File: src/rtl/handshake_receiver.sv
// Receive endpoint of a 4-phase req/ack CDC link: synchronises req, captures data, streams it out.
// Latency: req_tx edge to ack_tx edge is SYNC_STAGES+1 clk; the word appears on out_data with the ack rise.
// Backpressure: while the output slot is full the receiver withholds ack_tx, which stalls the transmitter.
//
// Ports:
//   clk, rst_n       destination clock, async active-low reset
//   req_tx, data_tx  async request and the bus the transmitter holds stable while req_tx is high
//   ack_tx           registered acknowledge back to the transmitter
//   out_data/out_valid/out_ready  valid/ready output stream
//   rx_busy          high while in ACK, waiting for the request to drop
//   xfer_count       captured-word counter, wraps silently
module handshake_receiver #(
  parameter int DATA_BITS   = 32,
  parameter int SYNC_STAGES = 2,
  parameter int CNT_BITS    = 16
) (
  input  logic                 clk,
  input  logic                 rst_n,
  input  logic                 req_tx,
  input  logic [DATA_BITS-1:0] data_tx,
  output logic                 ack_tx,
  output logic [DATA_BITS-1:0] out_data,
  output logic                 out_valid,
  input  logic                 out_ready,
  output logic                 rx_busy,
  output logic [CNT_BITS-1:0]  xfer_count
);

  typedef enum logic [1:0] {
    IDLE = 2'b00,
    ACK  = 2'b01
  } state_t;

  state_t                 state;
  logic [SYNC_STAGES-1:0] sync_q;
  logic                   req_s;
  logic                   slot_free;

  // Plain flop chain; req_tx is only ever seen through its last stage.
  always_ff @(posedge clk or negedge rst_n) begin
    if (!rst_n) begin
      sync_q <= '0;
    end else begin
      sync_q <= {sync_q[SYNC_STAGES-2:0], req_tx};
    end
  end

  assign req_s     = sync_q[SYNC_STAGES-1];
  assign slot_free = !out_valid || out_ready;

  always_ff @(posedge clk or negedge rst_n) begin
    if (!rst_n) begin
      state      <= IDLE;
      ack_tx     <= 1'b0;
      rx_busy    <= 1'b0;
      out_valid  <= 1'b0;
      out_data   <= '0;
      xfer_count <= '0;
    end else begin
      // A consumed word empties the slot; a capture below in the same cycle
      // overrides this so the stream sees no bubble.
      if (out_valid && out_ready) begin
        out_valid <= 1'b0;
      end

      case (state)
        IDLE: begin
          // Level-based capture: data_tx is stable here because the
          // transmitter keeps it until it sees our ack.
          if (req_s && slot_free) begin
            out_data   <= data_tx;
            out_valid  <= 1'b1;
            ack_tx     <= 1'b1;
            rx_busy    <= 1'b1;
            xfer_count <= xfer_count + 1'b1;
            state      <= ACK;
          end
        end
        ACK: begin
          // Returning to IDLE only after req drops guarantees one word per pulse.
          if (!req_s) begin
            ack_tx  <= 1'b0;
            rx_busy <= 1'b0;
            state   <= IDLE;
          end
        end
        default: begin
          ack_tx  <= 1'b0;
          rx_busy <= 1'b0;
          state   <= IDLE;
        end
      endcase
    end
  end

endmodule

File: config.mk
export PLATFORM = ihp-sg13g2
export DESIGN_NAME = handshake_receiver
export DESIGN_NICKNAME = d
export VERILOG_FILES = /design/src/rtl/handshake_receiver.sv
export SDC_FILE = /design/constraint.sdc
export NUM_CORES = 1
export LEC_CHECK = 0
export ABC_AREA = 0
export BUFFER_PORTS_ARGS = -buffer_cell sg13g2_buf_4
export CORE_MARGIN = 20
export CORE_UTILIZATION = 35
export DETAILED_ROUTE_END_ITERATION = 6
export HOLD_SLACK_MARGIN = 0.12
export SYNTH_ARGS = -nofsm -noshare
export SYNTH_HDL_FRONTEND = slang
export SYNTH_SLANG_ARGS = --single-unit
File: constraint.sdc
create_clock -name clk -period 1.1 [get_ports clk]
set_input_delay 0 -clock clk [delete_from_list [all_inputs] [get_ports clk]]
set_output_delay 0 -clock clk [all_outputs]
set_load 0.01 [all_outputs]
### Yosys cells after proc, flatten, opt, wreduce, memory -nomap -nowiden

Cells that the tools add are included.

| word-level totals | value |
|---|---|
| output and inout bits | 51 |
| logic and storage cells | 26 |
| input bits | 36 |
| bits in registers | 54 |

| operators by class | value |
|---|---|
| reductions and logical operators | 7 |
| eq/ne operators | 3 |
| add/subtract/negate cells | 1 |
| muxes and demuxes | 9 |

Operators by type and width:

| kind | count |
|---|---|
| $add A16 B1 Y16 const B | 1 |
| $mux W1 | 5 |
| $mux W2 | 2 |
| $ne A2 B2 Y1 const B | 2 |
| $pmux W2 S2 | 1 |
| $reduce_and A2 Y1 | 2 |
| $eq A2 B1 Y1 const B | 1 |
| $logic_and A1 B1 Y1 | 2 |
| $logic_not A2 Y1 | 1 |
| $pmux W1 S2 | 1 |
| $logic_not A1 Y1 | 1 |
| $logic_or A1 B1 Y1 | 1 |

### Depth between registers and ports, before layout

Gate-level depths: netlist of run 1.

| depth | value |
|---|---|
| word-level depth | 5 |
| depth in mapped cells | 5 |
| depth with buffers taken out | 4 |

### Worst setup path before layout of run 1

OpenSTA, ideal clock, no wires.

| path | value |
|---|---|
| path kind | register to register |
| start point | register xfer_count[0] |
| end point | register xfer_count[14] |
| arrival time | 927 ps |
| required time | 977 ps |
| period minus slack after synthesis | 1051 ps |
| path buffers | 0 |
| cell stages (with the launch flop) | 5 |
| path slack | 49 ps |
| cells stage by stage | dfrbpq_1 > nand3_1 > nor4_2 > nand4_1 > xnor2_1 |

| between the ends | value |
|---|---|
| cells in the longest elaborated chain, start to end | 1 |

Ends and longest elaborated chain:

| item | line | text |
|---|---|---|
| from (decl) | 26 | `output logic [CNT_BITS-1:0] xfer_count` |
| from (signal assigned) | 75 | `xfer_count <= xfer_count + 1'b1;` |
| $add A16 B1 Y16 | 75 |  |

No other way between the ends.
A chain may end at the register's enable or synchronous reset.

==> results of run 1 <==
[kinds of logic (layout without fill, tap and decap cells)]
logic type | Yosys count | after routing | share of synthesized area
flops | 52 | 52 | 0.6923
mux | 32 | 32 | 0.1578
simple gates | 25 | 25 | 0.06805
xor+xnor | 16 | 16 | 0.06312
buf+inv | 8 | 164 | 0.01627
compound gates | 1 | 1 | 0.002465
[routing by layer]
layer   vias to the layer above  global-route usage
Metal1                      815                   -
Metal2                      630              0.1343
Metal3                        8             0.09558
Metal4                        0                   0
Metal5                        -                   0
[worst max-delay path by stage]
stage,start,to
2_1_floorplan,xfer_count[0]$_DFFE_PN0P_,xfer_count[14]$_DFFE_PN0P_
5_1_grt,rx_busy$_DFFE_PN0P_,out_data[0]$_DFFE_PN0P_
6_report,rx_busy$_DFFE_PN0P_,out_data[0]$_DFFE_PN0P_
3_3_place_gp,rx_busy$_DFFE_PN0P_,out_data[17]$_DFFE_PN0P_
4_1_cts,rx_busy$_DFFE_PN0P_,out_data[17]$_DFFE_PN0P_
3_5_place_dp,rx_busy$_DFFE_PN0P_,out_data[17]$_DFFE_PN0P_
[metrics by stage]
stage	cells	hold slack [ns]	instance area [µm²]	utilization
after floorplan	134	0.03223	3680	-
after global placement	241	0.09301	5102	0.5078
after detailed placement	241	0.09299	5102	0.5078
after CTS	289	0.1978	5826	0.5798
after global routing	290	0.2148	5837	0.5809
final	290	0.1979	5837	0.5809
[what timing repair did]
action,CTS,global route
setup buffers,0,1
hold endpoints to repair,40,0
hold buffers,35,0
resized for setup,0,1
endpoints found under the setup margin,0,11
[power groups by stage]
stage,Clock [µW],Combinational (µW),Sequential (µW)
global route,793,1130,3110
floorplan,0,230,3200
finish,698,1050,3080
global placement,0,971,3110
detailed placement,0,984,3110
CTS,727,1060,3080
[cell usage after synthesis]
| master | count | area, µm² |
|---|---|---|
| nand4_1 | 4 | 43.55 |
| nor4_2 | 1 | 21.77 |
| nand3_1 | 7 | 63.50 |
| mux2_1 | 32 | 580.6 |
| xnor2_1 | 12 | 174.2 |
| inv_1 | 2 | 10.89 |
| nand2b_1 | 1 | 9.072 |
| o21ai_1 | 1 | 9.072 |
| dfrbpq_1 | 52 | 2547 |
| nor2b_1 | 1 | 9.072 |
| nor2_1 | 1 | 7.258 |
| xor2_1 | 4 | 58.06 |
| and3_1 | 1 | 12.70 |
| and4_1 | 1 | 14.52 |
| buf_2 | 3 | 27.22 |
| buf_1 | 3 | 21.77 |
| and2_1 | 1 | 9.072 |
| nand2_1 | 5 | 36.29 |
| nand2b_2 | 1 | 14.52 |
| nor3_1 | 1 | 9.072 |
[sequential cells by signal, summed over array words and instances, names as in the netlist]
register,flops
out_data,32
out_valid,1
rx_busy,1
sync_q,2
xfer_count,16
[worst max-delay path, delay by kind of cell (launching register included)]
family,cells,cell delay [ns]
flops,1,0.18
buf+inv,2,0.27
simple gates,2,0.25
mux,1,0.19
[cell type report]
cell class | instances | area (µm²) | area share
flip-flops and latches | 52 | 2547 | 0.4364
repair buffers | 149 | 2054 | 0.3519
multi-input cells | 74 | 1072 | 0.1837
clock buffers | 9 | 130.6 | 0.02238
clock inverters | 4 | 21.77 | 0.003730
inverters | 2 | 10.89 | 0.001865
==> impl_results.md, run 1 <==
- Status: finished, final reports clean
- R2R cell count: 5
- Highest routed layer: Metal4
- Final Setup Violations: 0
- Metal4 Routed Length: 78 µm
- Clock Skew: 0.003172 ns
- Well tap count: 0
- Worst-path clk slew: 0.05 ns
- DRT Wirelength: 8.030 mm
- Logic pwr share: 0.218
- Core footprint: 0.01005 mm²
- CP required: 1.21 ns
- DRC viols: 0
- Power Density: 827.8 mW/mm²
- Worst r2r src: rx_busy$_DFFE_PN0P_
- CTS Buf Count: 9
- Pins over their fanout limit: 0
- Hold path depth: 0
- Mapped cell area: 0.003680 mm²
- Row cnt: 26
- Final net count: 324
- Num ports: 87
- Skew-Pair Late Insertion Delay: 0.23 ns
- Reg2reg end: out_data[0]$_DFFE_PN0P_
- Synthesized flop and latch total: 52
- DR iter-0 viols: 41
- Hold Path Origin: sync_q[0]$_DFF_PN0_
- Gate Count Post-Synth: 134
- FILL cells: 488
- Hpwl dp: 5.957 mm
- Cell Int Power: 3944 µW
- WS Path Type: reg -> reg
- Post-route setup TNS: 0 ns
- Crit Path Max Fanout: 8
- Post-synthesis sequential area ratio: 0.6923
- WL/cell: 27.69 µm
- Internal reg-to-reg setup slack: 0.08 ns
- NetSw: 887.3 µW
- Metal3 routed WL: 3.953 mm
- Antenna viol nets, final: 0
- # port buffers: 86
- Clk root buf: buf_4
- Period utilization: 0.9253
- First-pass GRT wire length: 12.09 mm
- Max cap viols: 0
- Die area: 0.02032 mm²
- Rel. slew slack: 0.9086
- Most common cell after layout, fill and taps aside: buf_4
- RSZ-0062 raised after global routing: false
- Total GRT Usage: 0.05638
- Largest net degree at the start of global routing: 9
- Hold Path Sink: sync_q[1]$_DFF_PN0_
- Hold Crit Class: reg -> reg
- WL Metal2: 3.999 mm
- Worst setup SP type: register
- Critical path, cell by cell: nand2b_2, nor2_1, buf_8, buf_1, mux2_1
- Syn Area/Cell: 27.46 µm²
- Final Hold Fails: 0
- WP data arrival: 1.13 ns
- Syn Nets: 170
- DR vias: 1453
- Highest clock rate: 982.5 MHz
- VDD IR max: 8.140 mV
- Sw frac: 0.1837
- Ant diodes: 0
- Global route overflow: 0
- CTS H-Tree Depth: 3
- Slowest CP cell: mux2_1
- Layout area overhead: 58.63%
- Vias/cell: 5.010
- Worst Setup End Kind: register
- Initial antenna violation count: 0
- Clock share of power: 0.144
- Share of post-route cells with drive strength above 1: 0.3552
- Starting Density: 0.3662
- Placement Setup Slack: 0.06274 ns
- Vias in the first global route: 1712
- Die height: 142.5 µm
- Max-slew violation count: 0
- Worst slew pin tran: 0.2291 ns
- Sequential Power Share: 0.638
- Placer congestion estimate: 0.5659
- Most frequent cells in the layout: buf_4, dfrbpq_1, dlygate4sd3_1
- Pwr Total: 4832 µW
- Fin worst setup slack: 0.08222 ns
- Lkg Pwr: 0.3225 µW
- Die width: 142.5 µm
- Clock Sinks: 52
- Worst-case clock buffer depth: 2
- Final min period: 1.018 ns
- Max incr delay on CP: 0.19 ns
- Post-synth cell types: 20
- Pre-Repair DR Iteration Count: 4
- Ys Warns: 1
- CTS tree: done
(Power assumes the default switching activity.)
==> run 2: changes to the inputs <==
==> constraint.sdc (replaced) <==
create_clock -name clk -period 1.1 [get_ports clk]
set_input_delay 0.165 -clock clk [delete_from_list [all_inputs] [get_ports clk]]
set_output_delay 0.165 -clock clk [all_outputs]
set_load 0.01 [all_outputs]
==> impl_results.md, run 2 (synthesis gave the netlist of run 1 again) <==
- Worst-case clock buffer depth: 2
- CTS Buf Count: 9
- Clock Sinks: 52
- Worst slew pin tran: 0.2183 ns
- Antenna viol nets, final: 0
- Reg with most FFs: out_data
- Pre-Repair DR Iteration Count: 4
- Hold Path Sink: out_valid$_DFF_PN0_
- FILL cells: 496
- Period utilization: 0.9584
- Placement Setup Slack: 0.02368 ns
- Well tap count: 0
- Ant diodes: 0
- Total GRT Usage: 0.05688
- Buf+Inv Stages, Crit Path: 2
- Metal4 Routed Length: 15 µm
- Die height: 142.5 µm
- Placer congestion estimate: 0.5621
- Reg2reg end: xfer_count[13]$_DFFE_PN0P_
- Die width: 142.5 µm
- Hold Crit Class: in -> reg
- Hold path depth: 3
- Starting Density: 0.3662
- RSZ-0062 raised after global routing: true
- Skew-Pair Late Insertion Delay: 0.23 ns
- Hold Path Origin: out_ready
- Vias/cell: 5.038
- Max-slew violation count: 0
- Core footprint: 0.01005 mm²
- WS Path Type: reg -> reg
- Hpwl dp: 6.098 mm
- Row cnt: 26
- WL Metal2: 4.300 mm
- Slowest CP cell: dfrbpq_1
- Final Setup Violations: 0
- Most frequent cells in the layout: buf_4, dfrbpq_1, dlygate4sd3_1
- Metal3 routed WL: 3.837 mm
- Worst Setup End Kind: register
- Final core utilization: 0.5827
- CTS H-Tree Depth: 3
- Largest net degree at the start of global routing: 9
- Fin worst setup slack: 0.04578 ns
- Final net count: 326
- Max incr delay on CP: 0.19 ns
- Clock Skew: 0.002359 ns
- Share of post-route cells with drive strength above 1: 0.3664
- Max cap viols: 0
- Die area: 0.02032 mm²
- Highest clock rate: 948.6 MHz
- Final Hold Fails: 0
- DRT Wirelength: 8.154 mm
- Status: finished, final reports clean
- Global route overflow: 0
- DR iter-0 viols: 37
- Vias in the first global route: 1698
- Crit Path Max Fanout: 7
- CTS tree: done
- Lkg Pwr: 0.3189 µW
- Final min period: 1.054 ns
- Critical path, cell by cell: nand4_1, nor4_2, buf_2, buf_1, nand3_1, xnor2_1
- First-pass GRT wire length: 12.15 mm
- Final Cell Area: 0.005855 mm²
- Layout area overhead: 59.12%
- Worst r2r src: xfer_count[3]$_DFFE_PN0P_
- Dpl cell area: 0.005122 mm²
- Rel. slew slack: 0.9129
- Pwr Total: 4836 µW
- Flip-flop count of the largest register after layout: 32
- Pins over their fanout limit: 0
- Power Density: 825.9 mW/mm²
- Internal reg-to-reg setup slack: 0.05 ns
- R2R cell count: 6
- VDD IR max: 13.46 mV
- WL/cell: 27.92 µm
- CP required: 1.22 ns
- Worst-path clk slew: 0.05 ns
- Biggest regs: out_data x32, xfer_count x16, sync_q x2
- DRC viols: 0
- Num ports: 87
- Clk root buf: buf_4
- Initial antenna violation count: 0
- # port buffers: 86
- DR vias: 1471
- Worst setup SP type: register
- WP data arrival: 1.17 ns
- Most common cell after layout, fill and taps aside: buf_4
- CP delay by family, top: simple AND/OR/NAND/NOR gates
run 2: final cells by class:
class	count	area (µm²)	share of cell area
Timing Repair Buffer	151	2072	0.3539
Clock inverter	4	21.77	0.003719
Sequential cell	52	2547	0.4351
Clock buffer	9	130.6	0.02231
Inverter	2	10.89	0.001859
Multi-Input combinational cell	74	1072	0.1831
run 2: worst reg2reg max path, delay by kind of cell, from the launching register on:
| kind | cells | stage delay (ns) |
|---|---|---|
| simple gates | 3 | 0.42 |
| buf+inv | 2 | 0.22 |
| flops | 1 | 0.19 |
| xor+xnor | 1 | 0.11 |
run 2: worst max path at each step:
stage                         startpoint                          to  cells past startpoint
5_1_grt        xfer_count[3]$_DFFE_PN0P_  xfer_count[13]$_DFFE_PN0P_                      6
2_1_floorplan  xfer_count[0]$_DFFE_PN0P_  xfer_count[14]$_DFFE_PN0P_                      4
6_report       xfer_count[3]$_DFFE_PN0P_  xfer_count[13]$_DFFE_PN0P_                      6
3_5_place_dp   xfer_count[6]$_DFFE_PN0P_  xfer_count[10]$_DFFE_PN0P_                      5
3_3_place_gp   xfer_count[6]$_DFFE_PN0P_   xfer_count[8]$_DFFE_PN0P_                      5
4_1_cts        xfer_count[6]$_DFFE_PN0P_  xfer_count[10]$_DFFE_PN0P_                      5
run 2: power by group:
group | switching (µW) | internal (µW)
clock | 392 | 312
sequential | 115 | 2970
combinational | 384 | 665
total | 891 | 3940
run 2: per-layer routing:
metal	global-route usage	part of all wire	vias up
Metal1	-	-	818
Metal2	0.1385	0.53	647
Metal3	0.09417	0.47	6
Metal4	0	0.0018	0
Metal5	0	0	-
run 2: metrics by stage:
step                      TNS [ns]  std cells  hold WS (ns)
after detailed placement         0        242        0.1859
after floorplan                  0        134        0.1836
final                            0        292        0.1745
after global placement           0        242        0.1850
after global routing       -0.1211        292        0.1813
after CTS                        0        285        0.1201
run 2: timing repair:
| item | in CTS | in global routing |
|---|---|---|
| hold buffers | 30 | 4 |
| resized for setup | 0 | 1 |
| setup buffers | 0 | 3 |
| endpoints found under the setup margin | 0 | 7 |
| hold endpoints to repair | 32 | 4 |
==> run 3: changes to the inputs <==
--- a/config.mk
+++ b/config.mk
@@ -11,6 +11,8 @@
 export CORE_UTILIZATION = 35
 export DETAILED_ROUTE_END_ITERATION = 6
 export HOLD_SLACK_MARGIN = 0.12
+export PLACE_DENSITY = 0.61
+export SKIP_LAST_GASP = 1
 export SYNTH_ARGS = -nofsm -noshare
 export SYNTH_HDL_FRONTEND = slang
 export SYNTH_SLANG_ARGS = --single-unit
==> impl_results.md, run 3 (synthesis gave the netlist of run 1 again) <==
- CTS Buf Count: 9
- DRT Wirelength: 7.872 mm
- Finished Layout Cells: 286
- Final min period: 1.015 ns
- R2R cell count: 5
- Post-route setup TNS: 0 ns
- Rel. slew slack: 0.9127
- CTS tree: done
- DR iter-0 viols: 51
- Max-slew violation count: 0
- Period utilization: 0.9225
- Hold Crit Class: in -> reg
- Sequential Power Share: 0.638
- CP required: 1.22 ns
- Die area: 0.02032 mm²
- Highest clock rate: 985.5 MHz
- Placer congestion estimate: 0.5836
- WL/cell: 27.52 µm
- Lkg Pwr: 0.3200 µW
- Max incr delay on CP: 0.22 ns
- Placed Cells incl. Taps: 238
- Total GRT Usage: 0.05557
- Core footprint: 0.01005 mm²
- Worst-case clock buffer depth: 2
- CTS H-Tree Depth: 3
- DRC viols: 0
- WP data arrival: 1.13 ns
- Antenna viol nets, final: 0
- Global route overflow: 0
- Clock Skew: 0.005605 ns
- WS Path Type: reg -> reg
- Die height: 142.5 µm
- # port buffers: 86
- Pre-Repair DR Iteration Count: 4
- Starting Density: 0.3662
- Well tap count: 0
- Clk root buf: buf_4
- Hold path depth: 2
- Initial antenna violation count: 0
- Worst setup SP type: register
- Layout area overhead: 57.45%
- Power Density: 833.1 mW/mm²
- Final Setup Violations: 0
- Worst Setup End Kind: register
- Cell Int Power: 3938 µW
- Clock Sinks: 52
- Internal reg-to-reg setup slack: 0.09 ns
- Logic pwr share: 0.214
- Reg2reg end: xfer_count[11]$_DFFE_PN0P_
- WHS: 0.1323 ns
- DR vias: 1453
- Most frequent cells in the layout: buf_4, dfrbpq_1, dlygate4sd3_1
- First-pass GRT wire length: 12.01 mm
- Crit Path Max Fanout: 6
- Skew-Pair Late Insertion Delay: 0.23 ns
- Vias in the first global route: 1735
- Flip-flop count of the largest register after layout: 32
- Worst-path clk slew: 0.05 ns
- Most common cell after layout, fill and taps aside: buf_4
- Hold Path Origin: data_tx[30]
- Biggest regs: out_data x32, xfer_count x16, sync_q x2
- VDD IR max: 10.14 mV
- Sw frac: 0.1840
- Hpwl dp: 5.972 mm
- Vias/cell: 5.080
- Clock share of power: 0.148
- Worst slew pin tran: 0.2189 ns
- NetSw: 888.1 µW
- Share of post-route cells with drive strength above 1: 0.3671
- Worst r2r src: rx_busy$_DFFE_PN0P_
- Slowest CP cell: nor4_2
- Pins over their fanout limit: 0
- RSZ-0062 raised after global routing: true
- Largest net degree at the start of global routing: 9
- Max cap viols: 0
- Final Hold Fails: 0
- Die width: 142.5 µm
- Row cnt: 26
- Final net count: 320
- Ant diodes: 0
- Reg with most FFs: out_data
- Critical path, cell by cell: nand2b_2, nor4_2, buf_2, nand3_1, xnor2_1
- Num ports: 87
- Status: finished, final reports clean
- Hold Path Sink: out_data[30]$_DFFE_PN0P_
-- run 3: cell types whose count changed in the layout (fill, tap and decap cells not counted) --
cell           previous run  this run
buf_4                    97        96
buf_2                     7         6
buf_1                    21        18
dlygate4sd3_1            34        33
-- run 3: power by group through the flow --
stage	Clock, µW	Combinational [µW]	Sequential [µW]
3_3_place_gp	0	965	3110
5_1_grt	807	1120	3110
4_1_cts	745	1040	3080
3_5_place_dp	0	976	3110
2_1_floorplan	0	230	3200
6_report	714	1030	3080
-- run 3: critical path: cells and delay by family (launching register included) --
family / cells / cell delay [ns]
and+or+nand+nor: 3 / 0.46
DFF: 1 / 0.18
buffers and inverters: 1 / 0.17
xor gates and xnor gates: 1 / 0.10
-- run 3: what timing repair did --
action,4_1_cts,5_1_grt
resized for setup,0,2
endpoints found under the setup margin,0,13
hold endpoints to repair,30,4
setup buffers,0,2
hold buffers,30,3
-- run 3: metal layers --
layer / wire, µm / vias up / track usage / part of all wire
Metal5: 0 / - / 0 / 0
Metal4: 3 / 0 / 0 / 0.00038
Metal1: - / 809 / - / -
Metal2: 4040 / 642 / 0.1320 / 0.51
Metal3: 3828 / 2 / 0.09452 / 0.49
-- run 3: worst max-delay path by stage --
stage,start,endpoint
after detailed placement,xfer_count[6]$_DFFE_PN0P_,xfer_count[11]$_DFFE_PN0P_
after CTS,xfer_count[6]$_DFFE_PN0P_,xfer_count[11]$_DFFE_PN0P_
after global placement,xfer_count[6]$_DFFE_PN0P_,xfer_count[11]$_DFFE_PN0P_
after global routing,xfer_count[6]$_DFFE_PN0P_,xfer_count[9]$_DFFE_PN0P_
after floorplan,xfer_count[0]$_DFFE_PN0P_,xfer_count[14]$_DFFE_PN0P_
final,rx_busy$_DFFE_PN0P_,xfer_count[11]$_DFFE_PN0P_
-- run 3: through the flow --
stage / total power [µW] / instance area, µm² / utilization / setup WS, ns
2_1_floorplan: 3431 / 3680 / - / 0.04933
3_3_place_gp: 4078 / 5080 / 0.5056 / 0.05953
3_5_place_dp: 4085 / 5080 / 0.5056 / 0.04502
4_1_cts: 4872 / 5723 / 0.5695 / 0.02643
5_1_grt: 5037 / 5793 / 0.5766 / -0.01433
6_report: 4827 / 5793 / 0.5766 / 0.08526
-- run 3: area by class of cell --
cell class	instances	area, µm²
Inverter	2	10.89
Timing Repair Buffer	145	2010
Clock buffer	9	130.6
Sequential cell	52	2547
Multi-Input combinational cell	74	1072
Fill cell	512	4255
Clock inverter	4	21.77
